<file path="config.mk">
export PLATFORM = asap7
export DESIGN_NAME = branch_resolve_ctrl_flat
export DESIGN_NICKNAME = d
export VERILOG_FILES = /design/src/rtl/branch_resolve_ctrl_pkg.sv /design/src/rtl/branch_resolve_ctrl_if.sv /design/src/rtl/branch_resolve_ctrl_br_wait_counter.sv /design/src/rtl/branch_resolve_ctrl.sv /design/src/flat_wrapper.sv
export SDC_FILE = /design/constraint.sdc
export NUM_CORES = 1
export LEC_CHECK = 0
export ABC_AREA = 0
export BUFFER_PORTS_ARGS = -buffer_cell BUFx4_ASAP7_75t_R
export CAP_MARGIN = 40
export CORE_ASPECT_RATIO = 1.2
export CORE_MARGIN = 2
export CORE_UTILIZATION = 55
export CORNER = BC
export CTS_CLUSTER_DIAMETER = 15
export DETAILED_ROUTE_END_ITERATION = 7
export GPL_TIMING_DRIVEN = 0
export MAX_ROUTING_LAYER = M5
export PLACE_DENSITY = 0.86
export SLEW_MARGIN = 20
export SYNTH_ARGS = -nofsm -noshare
export SYNTH_HDL_FRONTEND = slang
export SYNTH_SLANG_ARGS = --single-unit
</file>
<file path="constraint.sdc">
# times in ps, capacitances in fF
create_clock -name clk -period 560 [get_ports clk]
set_input_delay 112 -clock clk [delete_from_list [all_inputs] [get_ports clk]]
set_output_delay 112 -clock clk [all_outputs]
set_load 2 [all_outputs]
</file>
<file path="src/rtl/branch_resolve_ctrl_pkg.sv">
// Shared definitions for the D-stage branch resolution controller.
// Branch op codes are shared with the branch comparator. State codes are
// fixed so that they read directly in waveforms.
package branch_resolve_ctrl_pkg;

    localparam int unsigned OP_W   = 3;
    localparam int unsigned ADDR_W = 32;
    localparam int unsigned STAT_W = 32;

    typedef enum logic [OP_W-1:0] {
        BR_NONE = 3'd0,
        BR_BEQ  = 3'd1,
        BR_BNE  = 3'd2,
        BR_BLEZ = 3'd3,
        BR_BGTZ = 3'd4,
        BR_BLTZ = 3'd5,
        BR_BGEZ = 3'd6,
        BR_RSVD = 3'd7
    } br_op_e;

    typedef enum logic [1:0] {
        ST_IDLE     = 2'd0,
        ST_EVAL     = 2'd1,
        ST_REDIRECT = 2'd2
    } br_state_e;

    // Two-register compares also need rt forwarded.
    function automatic logic op_uses_rt(input logic [OP_W-1:0] op);
        return (op == BR_BEQ) || (op == BR_BNE);
    endfunction

    function automatic logic op_valid(input logic [OP_W-1:0] op);
        return (op != BR_NONE) && (op != BR_RSVD);
    endfunction

endpackage

</file>
<file path="src/rtl/branch_resolve_ctrl_if.sv">
// Decode / hazard / comparator / fetch signals seen by the branch controller.
//   master : pipeline side (decode, hazard unit, comparator, fetch)
//   slave  : branch_resolve_ctrl
interface branch_resolve_ctrl_if;
    import branch_resolve_ctrl_pkg::*;

    logic              br_valid;
    logic              br_ready;
    logic [OP_W-1:0]   br_op;
    logic [ADDR_W-1:0] br_target;
    logic [ADDR_W-1:0] br_pc8;
    logic              rs_ready;
    logic              rt_ready;
    logic              cmp_out;
    logic [OP_W-1:0]   cmp_op;
    logic              flush;
    logic              stall_d;
    logic              redirect_valid;
    logic [ADDR_W-1:0] redirect_pc;
    logic              timeout;

    modport master (
        output br_valid, br_op, br_target, br_pc8, rs_ready, rt_ready, cmp_out, flush,
        input  br_ready, cmp_op, stall_d, redirect_valid, redirect_pc, timeout
    );

    modport slave (
        input  br_valid, br_op, br_target, br_pc8, rs_ready, rt_ready, cmp_out, flush,
        output br_ready, cmp_op, stall_d, redirect_valid, redirect_pc, timeout
    );

endinterface

</file>
<file path="src/rtl/branch_resolve_ctrl_br_wait_counter.sv">
// br_wait_counter: counts EVAL cycles spent waiting for operands.
// Ports: clk, reset (async, active-high), clr (sync clear, wins over inc),
//   inc (count one waiting cycle), tc_c (this increment brings the count
//   to MAX_WAIT, i.e. the wait budget is exhausted this cycle).
// The count saturates at MAX_WAIT.
module br_wait_counter #(
    parameter int unsigned MAX_WAIT = 15,
    parameter int unsigned WAIT_W   = 8
) (
    input  logic clk,
    input  logic reset,
    input  logic clr,
    input  logic inc,
    output logic tc_c
);

    localparam logic [WAIT_W-1:0] MAX_CNT  = WAIT_W'(MAX_WAIT);
    localparam logic [WAIT_W-1:0] LAST_CNT = WAIT_W'(MAX_WAIT - 1);

    logic [WAIT_W-1:0] cnt_q;

    always_ff @(posedge clk or posedge reset) begin
        if (reset) begin
            cnt_q <= '0;
        end else if (clr) begin
            cnt_q <= '0;
        end else if (inc && (cnt_q != MAX_CNT)) begin
            cnt_q <= cnt_q + WAIT_W'(1);
        end
    end

    assign tc_c = inc && (cnt_q == LAST_CNT);

endmodule

</file>
<file path="src/rtl/branch_resolve_ctrl.sv">
// branch_resolve_ctrl: sequences the D-stage branch comparator.
// Accepts one branch from decode, stalls F/D until operands are forwarded,
// samples the comparator, then issues a one-cycle PC redirect (target if
// taken, PC+8 if not, since the delay slot is already fetched).
// Ports: clk, reset (async, active-high), bus (branch_resolve_ctrl_if.slave).
// Optional: BR_STATS_EN adds saturating stat_taken / stat_not_taken /
//   stat_timeout counters (timeouts count as not-taken and as timeouts).
module branch_resolve_ctrl
    import branch_resolve_ctrl_pkg::*;
#(
    parameter int unsigned MAX_WAIT = 15,
    parameter int unsigned WAIT_W   = 8
) (
    input  logic                  clk,
    input  logic                  reset,
    branch_resolve_ctrl_if.slave  bus
`ifdef BR_STATS_EN
    ,
    output logic [STAT_W-1:0]     stat_taken,
    output logic [STAT_W-1:0]     stat_not_taken,
    output logic [STAT_W-1:0]     stat_timeout
`endif
);

    br_state_e         state_q, state_nxt;
    logic [OP_W-1:0]   op_q, op_nxt;
    logic [ADDR_W-1:0] target_q, target_nxt;
    logic [ADDR_W-1:0] pc8_q, pc8_nxt;
    logic              taken_q, taken_nxt;

    logic              stall_q, stall_nxt;
    logic [OP_W-1:0]   cmp_op_q, cmp_op_nxt;
    logic              redirect_valid_q, redirect_valid_nxt;
    logic [ADDR_W-1:0] redirect_pc_q, redirect_pc_nxt;
    logic              timeout_q, timeout_nxt;

    logic              opnd_ok_c;
    logic              wait_inc_c;
    logic              wait_clr_c;
    logic              wait_tc_c;

    // Invalid ops resolve immediately, so they never spend wait budget.
    assign opnd_ok_c  = bus.rs_ready && (bus.rt_ready || !op_uses_rt(op_q));
    assign wait_inc_c = (state_q == ST_EVAL) && op_valid(op_q) && !opnd_ok_c;
    assign wait_clr_c = bus.flush || (state_q != ST_EVAL);

    br_wait_counter #(
        .MAX_WAIT (MAX_WAIT),
        .WAIT_W   (WAIT_W)
    ) u_wait (
        .clk   (clk),
        .reset (reset),
        .clr   (wait_clr_c),
        .inc   (wait_inc_c),
        .tc_c  (wait_tc_c)
    );

    // Next-state and next-output logic; outputs are registered from the next state.
    always_comb begin
        state_nxt   = state_q;
        op_nxt      = op_q;
        target_nxt  = target_q;
        pc8_nxt     = pc8_q;
        taken_nxt   = taken_q;
        timeout_nxt = 1'b0;

        case (state_q)
            ST_IDLE: begin
                if (bus.br_valid) begin
                    op_nxt     = bus.br_op;
                    target_nxt = bus.br_target;
                    pc8_nxt    = bus.br_pc8;
                    state_nxt  = ST_EVAL;
                end
            end
            ST_EVAL: begin
                if (!op_valid(op_q)) begin
                    taken_nxt = 1'b0;
                    state_nxt = ST_REDIRECT;
                end else if (opnd_ok_c) begin
                    taken_nxt = bus.cmp_out;
                    state_nxt = ST_REDIRECT;
                end else if (wait_tc_c) begin
                    taken_nxt   = 1'b0;
                    timeout_nxt = 1'b1;
                    state_nxt   = ST_REDIRECT;
                end
            end
            ST_REDIRECT: begin
                state_nxt = ST_IDLE;
            end
            default: begin
                state_nxt = ST_IDLE;
            end
        endcase

        // A flush kills whatever is in flight, including a same-cycle accept.
        if (bus.flush) begin
            state_nxt   = ST_IDLE;
            taken_nxt   = 1'b0;
            timeout_nxt = 1'b0;
        end

        stall_nxt          = (state_nxt != ST_IDLE);
        cmp_op_nxt         = (state_nxt == ST_EVAL) ? op_nxt : OP_W'(BR_NONE);
        redirect_valid_nxt = (state_nxt == ST_REDIRECT);
        redirect_pc_nxt    = redirect_valid_nxt ? (taken_nxt ? target_nxt : pc8_nxt) : '0;
    end

    always_ff @(posedge clk or posedge reset) begin
        if (reset) begin
            state_q          <= ST_IDLE;
            op_q             <= '0;
            target_q         <= '0;
            pc8_q            <= '0;
            taken_q          <= 1'b0;
            stall_q          <= 1'b0;
            cmp_op_q         <= '0;
            redirect_valid_q <= 1'b0;
            redirect_pc_q    <= '0;
            timeout_q        <= 1'b0;
        end else begin
            state_q          <= state_nxt;
            op_q             <= op_nxt;
            target_q         <= target_nxt;
            pc8_q            <= pc8_nxt;
            taken_q          <= taken_nxt;
            stall_q          <= stall_nxt;
            cmp_op_q         <= cmp_op_nxt;
            redirect_valid_q <= redirect_valid_nxt;
            redirect_pc_q    <= redirect_pc_nxt;
            timeout_q        <= timeout_nxt;
        end
    end

    assign bus.br_ready       = (state_q == ST_IDLE);
    assign bus.stall_d        = stall_q;
    assign bus.cmp_op         = cmp_op_q;
    assign bus.redirect_valid = redirect_valid_q;
    assign bus.redirect_pc    = redirect_pc_q;
    assign bus.timeout        = timeout_q;

`ifdef BR_STATS_EN
    // Outcome counters, bumped once per issued redirect.
    always_ff @(posedge clk or posedge reset) begin
        if (reset) begin
            stat_taken     <= '0;
            stat_not_taken <= '0;
            stat_timeout   <= '0;
        end else if (redirect_valid_q) begin
            if (taken_q) begin
                if (stat_taken != '1) stat_taken <= stat_taken + STAT_W'(1);
            end else begin
                if (stat_not_taken != '1) stat_not_taken <= stat_not_taken + STAT_W'(1);
            end
            if (timeout_q && (stat_timeout != '1)) begin
                stat_timeout <= stat_timeout + STAT_W'(1);
            end
        end
    end
`endif

endmodule
</file>
<file path="src/flat_wrapper.sv">
// flat-port wrapper written by rule: the top's interface ports become plain ports
module branch_resolve_ctrl_flat import branch_resolve_ctrl_pkg::*;
#(
    parameter int unsigned MAX_WAIT = 15,
    parameter int unsigned WAIT_W   = 8
)
  (clk, reset, bus_br_valid, bus_br_op, bus_br_target, bus_br_pc8, bus_rs_ready, bus_rt_ready, bus_cmp_out, bus_flush, bus_br_ready, bus_cmp_op, bus_stall_d, bus_redirect_valid, bus_redirect_pc, bus_timeout);
  branch_resolve_ctrl_if bus_i ();
  input  logic clk;
  input  logic reset;
  input wire logic [$bits(bus_i.br_valid)-1:0] bus_br_valid;
  input wire logic [$bits(bus_i.br_op)-1:0] bus_br_op;
  input wire logic [$bits(bus_i.br_target)-1:0] bus_br_target;
  input wire logic [$bits(bus_i.br_pc8)-1:0] bus_br_pc8;
  input wire logic [$bits(bus_i.rs_ready)-1:0] bus_rs_ready;
  input wire logic [$bits(bus_i.rt_ready)-1:0] bus_rt_ready;
  input wire logic [$bits(bus_i.cmp_out)-1:0] bus_cmp_out;
  input wire logic [$bits(bus_i.flush)-1:0] bus_flush;
  output wire logic [$bits(bus_i.br_ready)-1:0] bus_br_ready;
  output wire logic [$bits(bus_i.cmp_op)-1:0] bus_cmp_op;
  output wire logic [$bits(bus_i.stall_d)-1:0] bus_stall_d;
  output wire logic [$bits(bus_i.redirect_valid)-1:0] bus_redirect_valid;
  output wire logic [$bits(bus_i.redirect_pc)-1:0] bus_redirect_pc;
  output wire logic [$bits(bus_i.timeout)-1:0] bus_timeout;
  assign bus_i.br_valid = bus_br_valid;
  assign bus_i.br_op = bus_br_op;
  assign bus_i.br_target = bus_br_target;
  assign bus_i.br_pc8 = bus_br_pc8;
  assign bus_i.rs_ready = bus_rs_ready;
  assign bus_i.rt_ready = bus_rt_ready;
  assign bus_i.cmp_out = bus_cmp_out;
  assign bus_i.flush = bus_flush;
  assign bus_br_ready = bus_i.br_ready;
  assign bus_cmp_op = bus_i.cmp_op;
  assign bus_stall_d = bus_i.stall_d;
  assign bus_redirect_valid = bus_i.redirect_valid;
  assign bus_redirect_pc = bus_i.redirect_pc;
  assign bus_timeout = bus_i.timeout;
  branch_resolve_ctrl #(.MAX_WAIT(MAX_WAIT), .WAIT_W(WAIT_W)) u_core (.clk(clk), .reset(reset), .bus(bus_i));
endmodule
</file>
## Yosys cells after proc, flatten, opt, wreduce, memory -nomap -nowiden

Index checks and enable logic that the tools add are counted.

| storage, ports and cells | value |
|---|---|
| bits in registers | 116 |
| input port bits | 74 |
| output and inout bits | 39 |
| word-level logic and storage cells | 63 |

| operators by class | value |
|---|---|
| add/subtract/negate cells | 1 |
| eq/ne operators | 9 |
| multiplexer cells | 27 |
| reduce and logical (&&, ||, !) cells | 15 |

Operator list:

| cell | number |
|---|---|
| two-way mux 32 bit | 6 |
| two-way mux 8 bit | 2 |
| two-way mux 1 bit | 10 |
| two-way mux 2 bit | 5 |
| two-way mux 3 bit | 3 |
| adder 8 x 1 -> 8 bit, second input constant | 1 |
| == test 8 x 4 -> 1 bit, second input constant | 1 |
| inequality test 8 x 4 -> 1 bit, second input constant | 1 |
| logical AND 1 bit | 6 |
| == test 2 x 1 -> 1 bit, second input constant | 2 |
| case mux 2 bit (2 select lines) | 1 |
| nonzero test 2 bit | 2 |
| == test 3 x 1 -> 1 bit, second input constant | 1 |
| == test 3 x 2 -> 1 bit, second input constant | 1 |
| logical OR 1 bit | 3 |
| inequality test 3 bit, second input constant | 1 |
| nonzero test 3 bit | 1 |
| == test 2 bit, second input constant | 1 |
| logical NOT 1 bit | 2 |
| logical NOT 2 bit | 1 |
| inequality test 2 x 1 -> 1 bit, second input constant | 1 |

## Longest topological paths before layout

Gate-level depths: netlist of the first run.

| depth | value |
|---|---|
| word-level depth | 15 |
| depth in mapped cells | 8 |
| gate-level depth less buffers | 6 |

## Hierarchy

Synthesis of the first run repeated with hierarchy kept, for this count alone.

| second synthesis, totals | value |
|---|---|
| cell total of the unflattened synthesis | 531 |
| area, all modules | 78.951 um2 |

By module, submodules not included:

| module | times used | cells each | area an instance (um2) | sequential area each (um2) |
|---|---|---|---|---|
| branch_resolve_ctrl | 1 | 488 | 72.463 | 40.562 |
| br_wait_counter | 1 | 43 | 6.488 | 3.033 |

## Least setup slack after synthesis of the first run

No wires, ideal clock.

| path | value |
|---|---|
| path kind | input port to flip-flop |
| from | input port bus_flush |
| to | register u_core.u_wait.cnt_q[7] |
| setup time | 14.7 ps |
| arrival | 245.7 ps |
| required time | 545.3 ps |
| setup slack | 299.7 ps |
| stages on the path | 6 |
| buffers on the path | 0 |
| cells stage by stage | INVx1 -> AND3x1 -> OA31x2 -> OR5x1 -> XNOR2x2 -> AND2x2 |

| on the way | value |
|---|---|
| longest elaborated chain between the ends | 2 |
| elaborated cells between the ends (all ways) | 3 |
| those cells by class | 1 x mux; 2 x reduce/logical |

Ends and longest elaborated chain:

| item | RTL line | RTL |
|---|---|---|
| start, declared | flat_wrapper.sv:18 | `input wire logic [$bits(bus_i.flush)-1:0] bus_flush;` |
| logical OR 1 bit * | branch_resolve_ctrl.sv:45 | `assign wait_clr_c = bus.flush \|\| (state_q != ST_EVAL);` |
| two-way mux 8 bit / nonzero test 2 bit (equally long branches) | -- |  |
| end signal, assigned | branch_resolve_ctrl_br_wait_counter.sv:28 | `cnt_q <= cnt_q + WAIT_W'(1);` |
| end, declared | branch_resolve_ctrl_br_wait_counter.sv:20 | `logic [WAIT_W-1:0] cnt_q;` |

Mark *: on every way between the ends. The rest lies on a longest branch, timed or not.
A chain may end at the register's enable or synchronous reset.

==> reports/results.tsv, run 1 <==
metric	value	unit
cap_violations	0	
cts_post_setup_buffers_inserted	0	
detail_routed_net_length_per_standard_cell	1.96	um
most_used_cells_in_the_layout_excluding_fill_and_tap_cells	DFFASRHQNx1, TIEHIx1, BUFx4, AO21x1, NOR2x1	
clkLatencyLatePin	61	ps
io_pins	113	
finalHoldViolations	0	
sort_of_element_at_the_end_of_the_critical_path	output port	
critPathArrivalTime	160	ps
final_max_slew_viol_count	0	
final_min_period_over_clock_period	0.486	
numClockSinks	115	
cts_inserted_buffers	17	
drt_pass1_iterations	4	
fmax	3670	MHz
gp_routability_congestion	0.615	
syn_area_per_cell	0.162	um2
p_leak	47.3	nW
ctsLongestPathBuffers	2	
floorplan.die_area	243	um2
crit_type	reg -> out	
grt_pass1_wl	2510	um
async_flop_share	1.00	
worst_ep_required_time	448	ps
power.ir.vdd_worst	4320	uV
max_slew_margin	0.698	
pwr_density_cell	8580	mW/mm2
m4_wirelength	217	um
postSynth.topFlopCell	DFFASRHQNx1	
critPathLaunchType	flip-flop	
ys_ff_latch	115	
postRouteAntennaNets	0	
global_route.overflow_total	0	
vias_in_the_first_global_route	4954	
setup_violations	0	
cts.reportedPaths.clkPinSlew	11	ps
finalWirelength	1580	um
cts_tree	built	
route.layer.m2.wl	487	um
rows	46	
dieWidth	14.6	um
timing_worst_slew_pin_value	96.7	ps
cts-resized-gates	0	
num-nets-final	777	
detailroute.via_count	5097	
netlist_area	73.7	um2
status	finished, final reports clean	
core_region_area	130	um2
total_negative_setup_slack	0	ps
finalWorstPathRequiredPeriod	272	ps
timing.hold.worst.class	reg -> reg	
m3_wirelength	765	um
total_power	847	uW
critical_path.max_fanout	6	
route.detailed.vias_per_inst	6.32	
ctsHtreeMaxLevel	4	
rsz0062_at_grt	false	
grt_max_degree	44	
drive_gt1_frac	0.333	
syn_inst	456	
dr.first_iter.drc_count	164	
synthesis_to_finish_area_growth	33.9	%
port_buffers	112	
initial_core_util	0.567	
skew	3.88	ps
synth.yosys.seq_area_share	0.591	
place.detailed.hpwl	1230	um
die_h	16.7	um
post_cts_hold_buffer_count	0	
clk_root_buffer_cell	BUFx4	
antennaDiodeCount	0	
synth-warning-count	1	
global_route.usage.total	0.104	
yosys.cell_types.count	30	
remaining_drc_errors	0	
==> per-layer routing <==
metal / vias to the layer above / track usage / share of wire
M1: 1888 / - / -
M5: 0 / 0.0390 / 0.071
M4: 82 / 0.0407 / 0.14
M6: 0 / - / 0
M7: - / - / 0
M3: 375 / 0.153 / 0.48
M2: 2752 / 0.162 / 0.31
==> cells by family after synthesis <==
family | synth area share
flip-flops | 0.591
buffers and inverters | 0.0714
AO/OA/AOI/OAI | 0.194
AND/OR/NAND/NOR | 0.130
other | 0.000593
XOR/XNOR | 0.0132
==> registers in the layout (all words and copies together), names as in the netlist <==
register and cells:
u_core.pc8_q 32, u_core.target_q 32, u_core.bus.redirect_pc 32, u_core.bus.redirect_valid 1
u_core.bus.stall_d 1, u_core.bus.timeout 1, u_core.u_wait.cnt_q 8, u_core.op_q 3
u_core.state_q 1, u_core.taken_q 1, u_core.bus.cmp_op 3
==> worst max-delay path, cell delays in order, from the launching register on <==
cell	delay, ps
DFFASRHQNx1	56
AND2x2	24
BUFx4	19
==> report_power, final <==
part	leakage, nW	switching (mW)	total, mW	internal (mW)
Sequential	12.6	0.0171	0.292	0.274
Combinational	29.9	0.0944	0.189	0.0943
Clock	4.79	0.129	0.367	0.238
Total	47.3	0.240	0.847	0.607
==> per-stage QoR <==
step | setup WS, ps | hold slack [ps] | util | std cells | cell area, um2
after floorplan | 235 | 46.6 | - | 570 | 78.7
after global placement | 174 | 48.3 | 0.714 | 774 | 92.8
after detailed placement | 270 | 49.4 | 0.719 | 776 | 93.5
after CTS | 287 | 49.7 | 0.759 | 807 | 98.8
after global routing | 283 | 51.1 | 0.759 | 807 | 98.8
final | 288 | 49.8 | 0.759 | 807 | 98.8
==> worst paths after layout <==
path	start	to	slack, ps	cells after the start
worst max-delay path	u_core.bus.redirect_valid	bus_br_ready	288	2
worst min-delay path	u_core.pc8_q[27]	u_core.pc8_q[27]	50	2
worst max register to register	u_core.u_wait.cnt_q[5]	u_core.bus.redirect_pc[27]	320	7
worst min register to register	u_core.pc8_q[27]	u_core.pc8_q[27]	50	2
max in group asynchronous	reset	u_core.target_q[8]	388	4
min in group asynchronous	reset	u_core.bus.redirect_pc[28]	75	2
==> Yosys cell counts (3+ instances only) <==
master	instances	share of area
NAND2x1	3	0.0036
DFFASRHQNx1	115	0.59
INVx1	54	0.032
XNOR2x2	3	0.0065
NOR2x1	66	0.078
BUFx6f	8	0.016
AND3x1	6	0.0071
OR3x1	3	0.0036
OA211x2	35	0.055
BUFx3	4	0.0047
AND4x1	3	0.0042
AO21x1	98	0.12
AND2x2	11	0.013
OR4x1	4	0.0055
BUFx2	19	0.019
OA21x2	4	0.0055
==> layout make-up <==
type	instances	area [um2]
fill	595	31.4
multi-input combinational	255	24.8
inverter	54	2.39
timing repair buffer	114	12.1
buffer	31	2.90
clock buffer	25	4.74
tie	115	5.03
sequential	115	43.6
clock inverter	6	0.496
tap	92	2.68
No activity file was read; power rests on OpenSTA's default activity.
==> run 2, diff against run 1 <==
- ABC_AREA: 0 -> 1
- PLACE_DENSITY: 0.86 -> 0.85
- clock period: 560 -> 270 ps (I/O delays scaled with it)
==> reports/results.tsv, run 2 <==
metric	value	unit	change
status	finished, final reports clean		
regArea	43.6	um2	unchanged
dieWidth	15.3	um	+5.2%
sort_of_element_at_the_end_of_the_critical_path	output port		
yosys.area.top_type_share	0.515		-0.0762
cap_violations	0		unchanged
cts_tree	built		
finalWirelength	1730	um	+9.5%
post-synth-top-area-cell	DFFASRHQNx1		
die_h	17.6	um	+5.4%
placement.setup.worst_slack	38.3	ps	-231 ps
core_region_area	149	um2	+14%
clkLatencyLatePin	62	ps	about the same
grt_max_degree	47		+6.8%
ctsLongestPathBuffers	2		unchanged
route.detailed.vias_per_inst	6.02		-4.7%
post-route-util	0.736		-0.0225
synth-adder-area-share	0		unchanged
timing.hold.worst.class	in -> reg		
ys_ff_latch	115		unchanged
max_slew_margin	0.703		+0.00488
drive_gt1_frac	0.358		+0.0252
floorplan.die_area	270	um2	+11%
cts-resized-gates	0		unchanged
most_used_cells_in_the_layout_excluding_fill_and_tap_cells	INVx1, DFFASRHQNx1, TIEHIx1, BUFx4, AO21x1		
drt_pass1_iterations	4		unchanged
synth-warning-count	1		unchanged
ctsHtreeMaxLevel	4		unchanged
rsz0062_at_grt	false		
worst_ep_required_time	216	ps	-232 ps
combinational_family_with_the_most_area_after_synthesis	compound AO/OA/AOI/OAI gates		
yosys.cell_count.top_type	INVx1		
initial_core_util	0.570		+0.00297
fraction_of_synthesized_cell_area_in_xor_and_xnor_cells	0.00189		-0.0114
r2r_slack	37	ps	-282 ps
global_route.usage.total	0.108		+0.00360
rr_endpoint	u_core.bus.redirect_pc[18]		
timing_worst_slew_pin_value	95.1	ps	-1.56 ps
syn_inst	576		+26%
total_power	1.81	mW	+110%
port_buffers	111		-0.89%
synth_compound_area_frac	0.194		+0.000298
reg2regPathDepth	11		+4
critPathCapture	bus_br_ready		
clk_root_buffer_cell	BUFx4		
critPathLaunchType	flip-flop		
final_max_slew_viol_count	0		unchanged
place.detailed.hpwl	1350	um	+10%
cts_post_setup_buffers_inserted	0		unchanged
gp_routability_congestion	0.589		-4.2%
cts.reportedPaths.clkPinSlew	12	ps	about the same
remaining_drc_errors	0		unchanged
critical_path.max_fanout	10		+4
final_critical_path_setup_slack	21.7	ps	-266 ps
netlist_area	84.7	um2	+15%
rows	49		+6.5%
synth_commonest_cells	INVx1, DFFASRHQNx1, AO21x1, NOR2x1, OAI21x1		
grt_pass1_wl	2800	um	+11%
postRouteAntennaNets	0		unchanged
detailroute.via_count	5617		+10%
timing.critical_path.from	u_core.bus.redirect_valid		
skew	5.70	ps	+1.82 ps
vias_in_the_first_global_route	5663		+14%
reg_to_reg_critical_path_startpoint	u_core.op_q[0]		
final.fill_count	735		+24%
synth.yosys.seq_area_share	0.515		-0.0762
global_route.overflow_total	0		unchanged
p_leak	55.8	nW	+18%
finalWorstPathRequiredPeriod	248	ps	
finalHoldViolations	0		unchanged
numClockSinks	115		unchanged
antennaDiodeCount	0		unchanged
yosys.cell_types.count	28		-6.7%
cts_inserted_buffers	17		unchanged
synthesis_to_finish_area_growth	29.3	%	
syn_area_per_cell	0.147	um2	-9.1%
setup_violations	0		unchanged
num-nets-final	896		+15%
io_pins	113		unchanged
dr.first_iter.drc_count	88		-46%
detail_routed_net_length_per_standard_cell	1.86	um	-5.3%
post_cts_hold_buffer_count	0		unchanged
multi_input_area	31.7	um2	+28%
synth_top_cells_by_area	DFFASRHQNx1, AO21x1, INVx1		
critPathArrivalTime	194	ps	+34 ps
power.ir.vdd_worst	10200	uV	+140%
async_flop_share	1.00		unchanged
pwr_density_cell	16600	mW/mm2	+93%
final_common_cell	INVx1		
final_min_period_over_clock_period	0.920		
postSynth.topFlopCell	DFFASRHQNx1		
fmax	4030	MHz	
simple_logic_cell_fraction_of_the_synthesized_area	0.178		+0.0487
crit_type	reg -> out		
==> run 2: cell types whose count changed after synthesis, sizes merged, moves of 4 or more <==
cell   delta
OAI21    +40
INV      +78
AND2     +27
AO21     -26
XNOR2     -4
OA211    -35
NOR2     +12
OA21     +34
AOI21     +8
==> run 2: stage by stage <==
step	cells	hold WS (ps)	setup TNS, ps	instance area, um2
floorplan	690	42.6	0	89.7
CTS	933	7.11	0	109
detailed placement	901	44.8	0	105
global placement	899	44.4	-6616	104
global route	933	6.62	0	109
finish	933	7.65	0	109
==> run 2: worst max-delay path, cell delays in order (launching register included) <==
cell and delay, ps:
DFFASRHQNx1 50, AND2x2 29, BUFx2 26, BUFx4 25
==> run 2: worst min path at each step <==
stage          slack (ps)  cells past startpoint                   start                     end
5_1_grt                 7                      2               bus_flush      u_core.bus.timeout
3_5_place_dp           45                      1  u_core.u_wait.cnt_q[7]  u_core.u_wait.cnt_q[7]
6_report                8                      2               bus_flush      u_core.bus.timeout
4_1_cts                 7                      2               bus_flush      u_core.bus.timeout
2_1_floorplan          43                      1  u_core.u_wait.cnt_q[7]  u_core.u_wait.cnt_q[7]
3_3_place_gp           44                      1  u_core.u_wait.cnt_q[7]  u_core.u_wait.cnt_q[7]
==> run 2: layer usage <==
layer / wire length, um / up-vias / track usage
M6: 0 / 0 / -
M3: 880 / 347 / 0.173
M1: - / 2132 / -
M7: 0 / - / -
M5: 114 / 0 / 0.0338
M2: 524 / 3057 / 0.156
M4: 213 / 81 / 0.0406
==> run 2: cell type report <==
| class | count | area share |
|---|---|---|
| multi-input cells | 300 | 0.290 |
| plain buffers | 28 | 0.0312 |
| clock buffers | 19 | 0.0340 |
| well taps | 98 | 0.0261 |
| inverters | 132 | 0.0542 |
| repair buffers | 113 | 0.109 |
| clock inverters | 13 | 0.0111 |
| flip-flops and latches | 115 | 0.398 |
| tie cells | 115 | 0.0460 |
==> run 2: cells by family after synthesis <==
family,after synthesis
xor gates and xnor gates,1
DFF,115
and+or+nand+nor,136
other,1
buffers and inverters,160
AOI/OAI and AO/OA,163
==> run 2: power breakdown <==
group,internal [mW],switching (mW)
Combinational,0.241,0.246
Sequential,0.569,0.0347
Clock,0.414,0.310
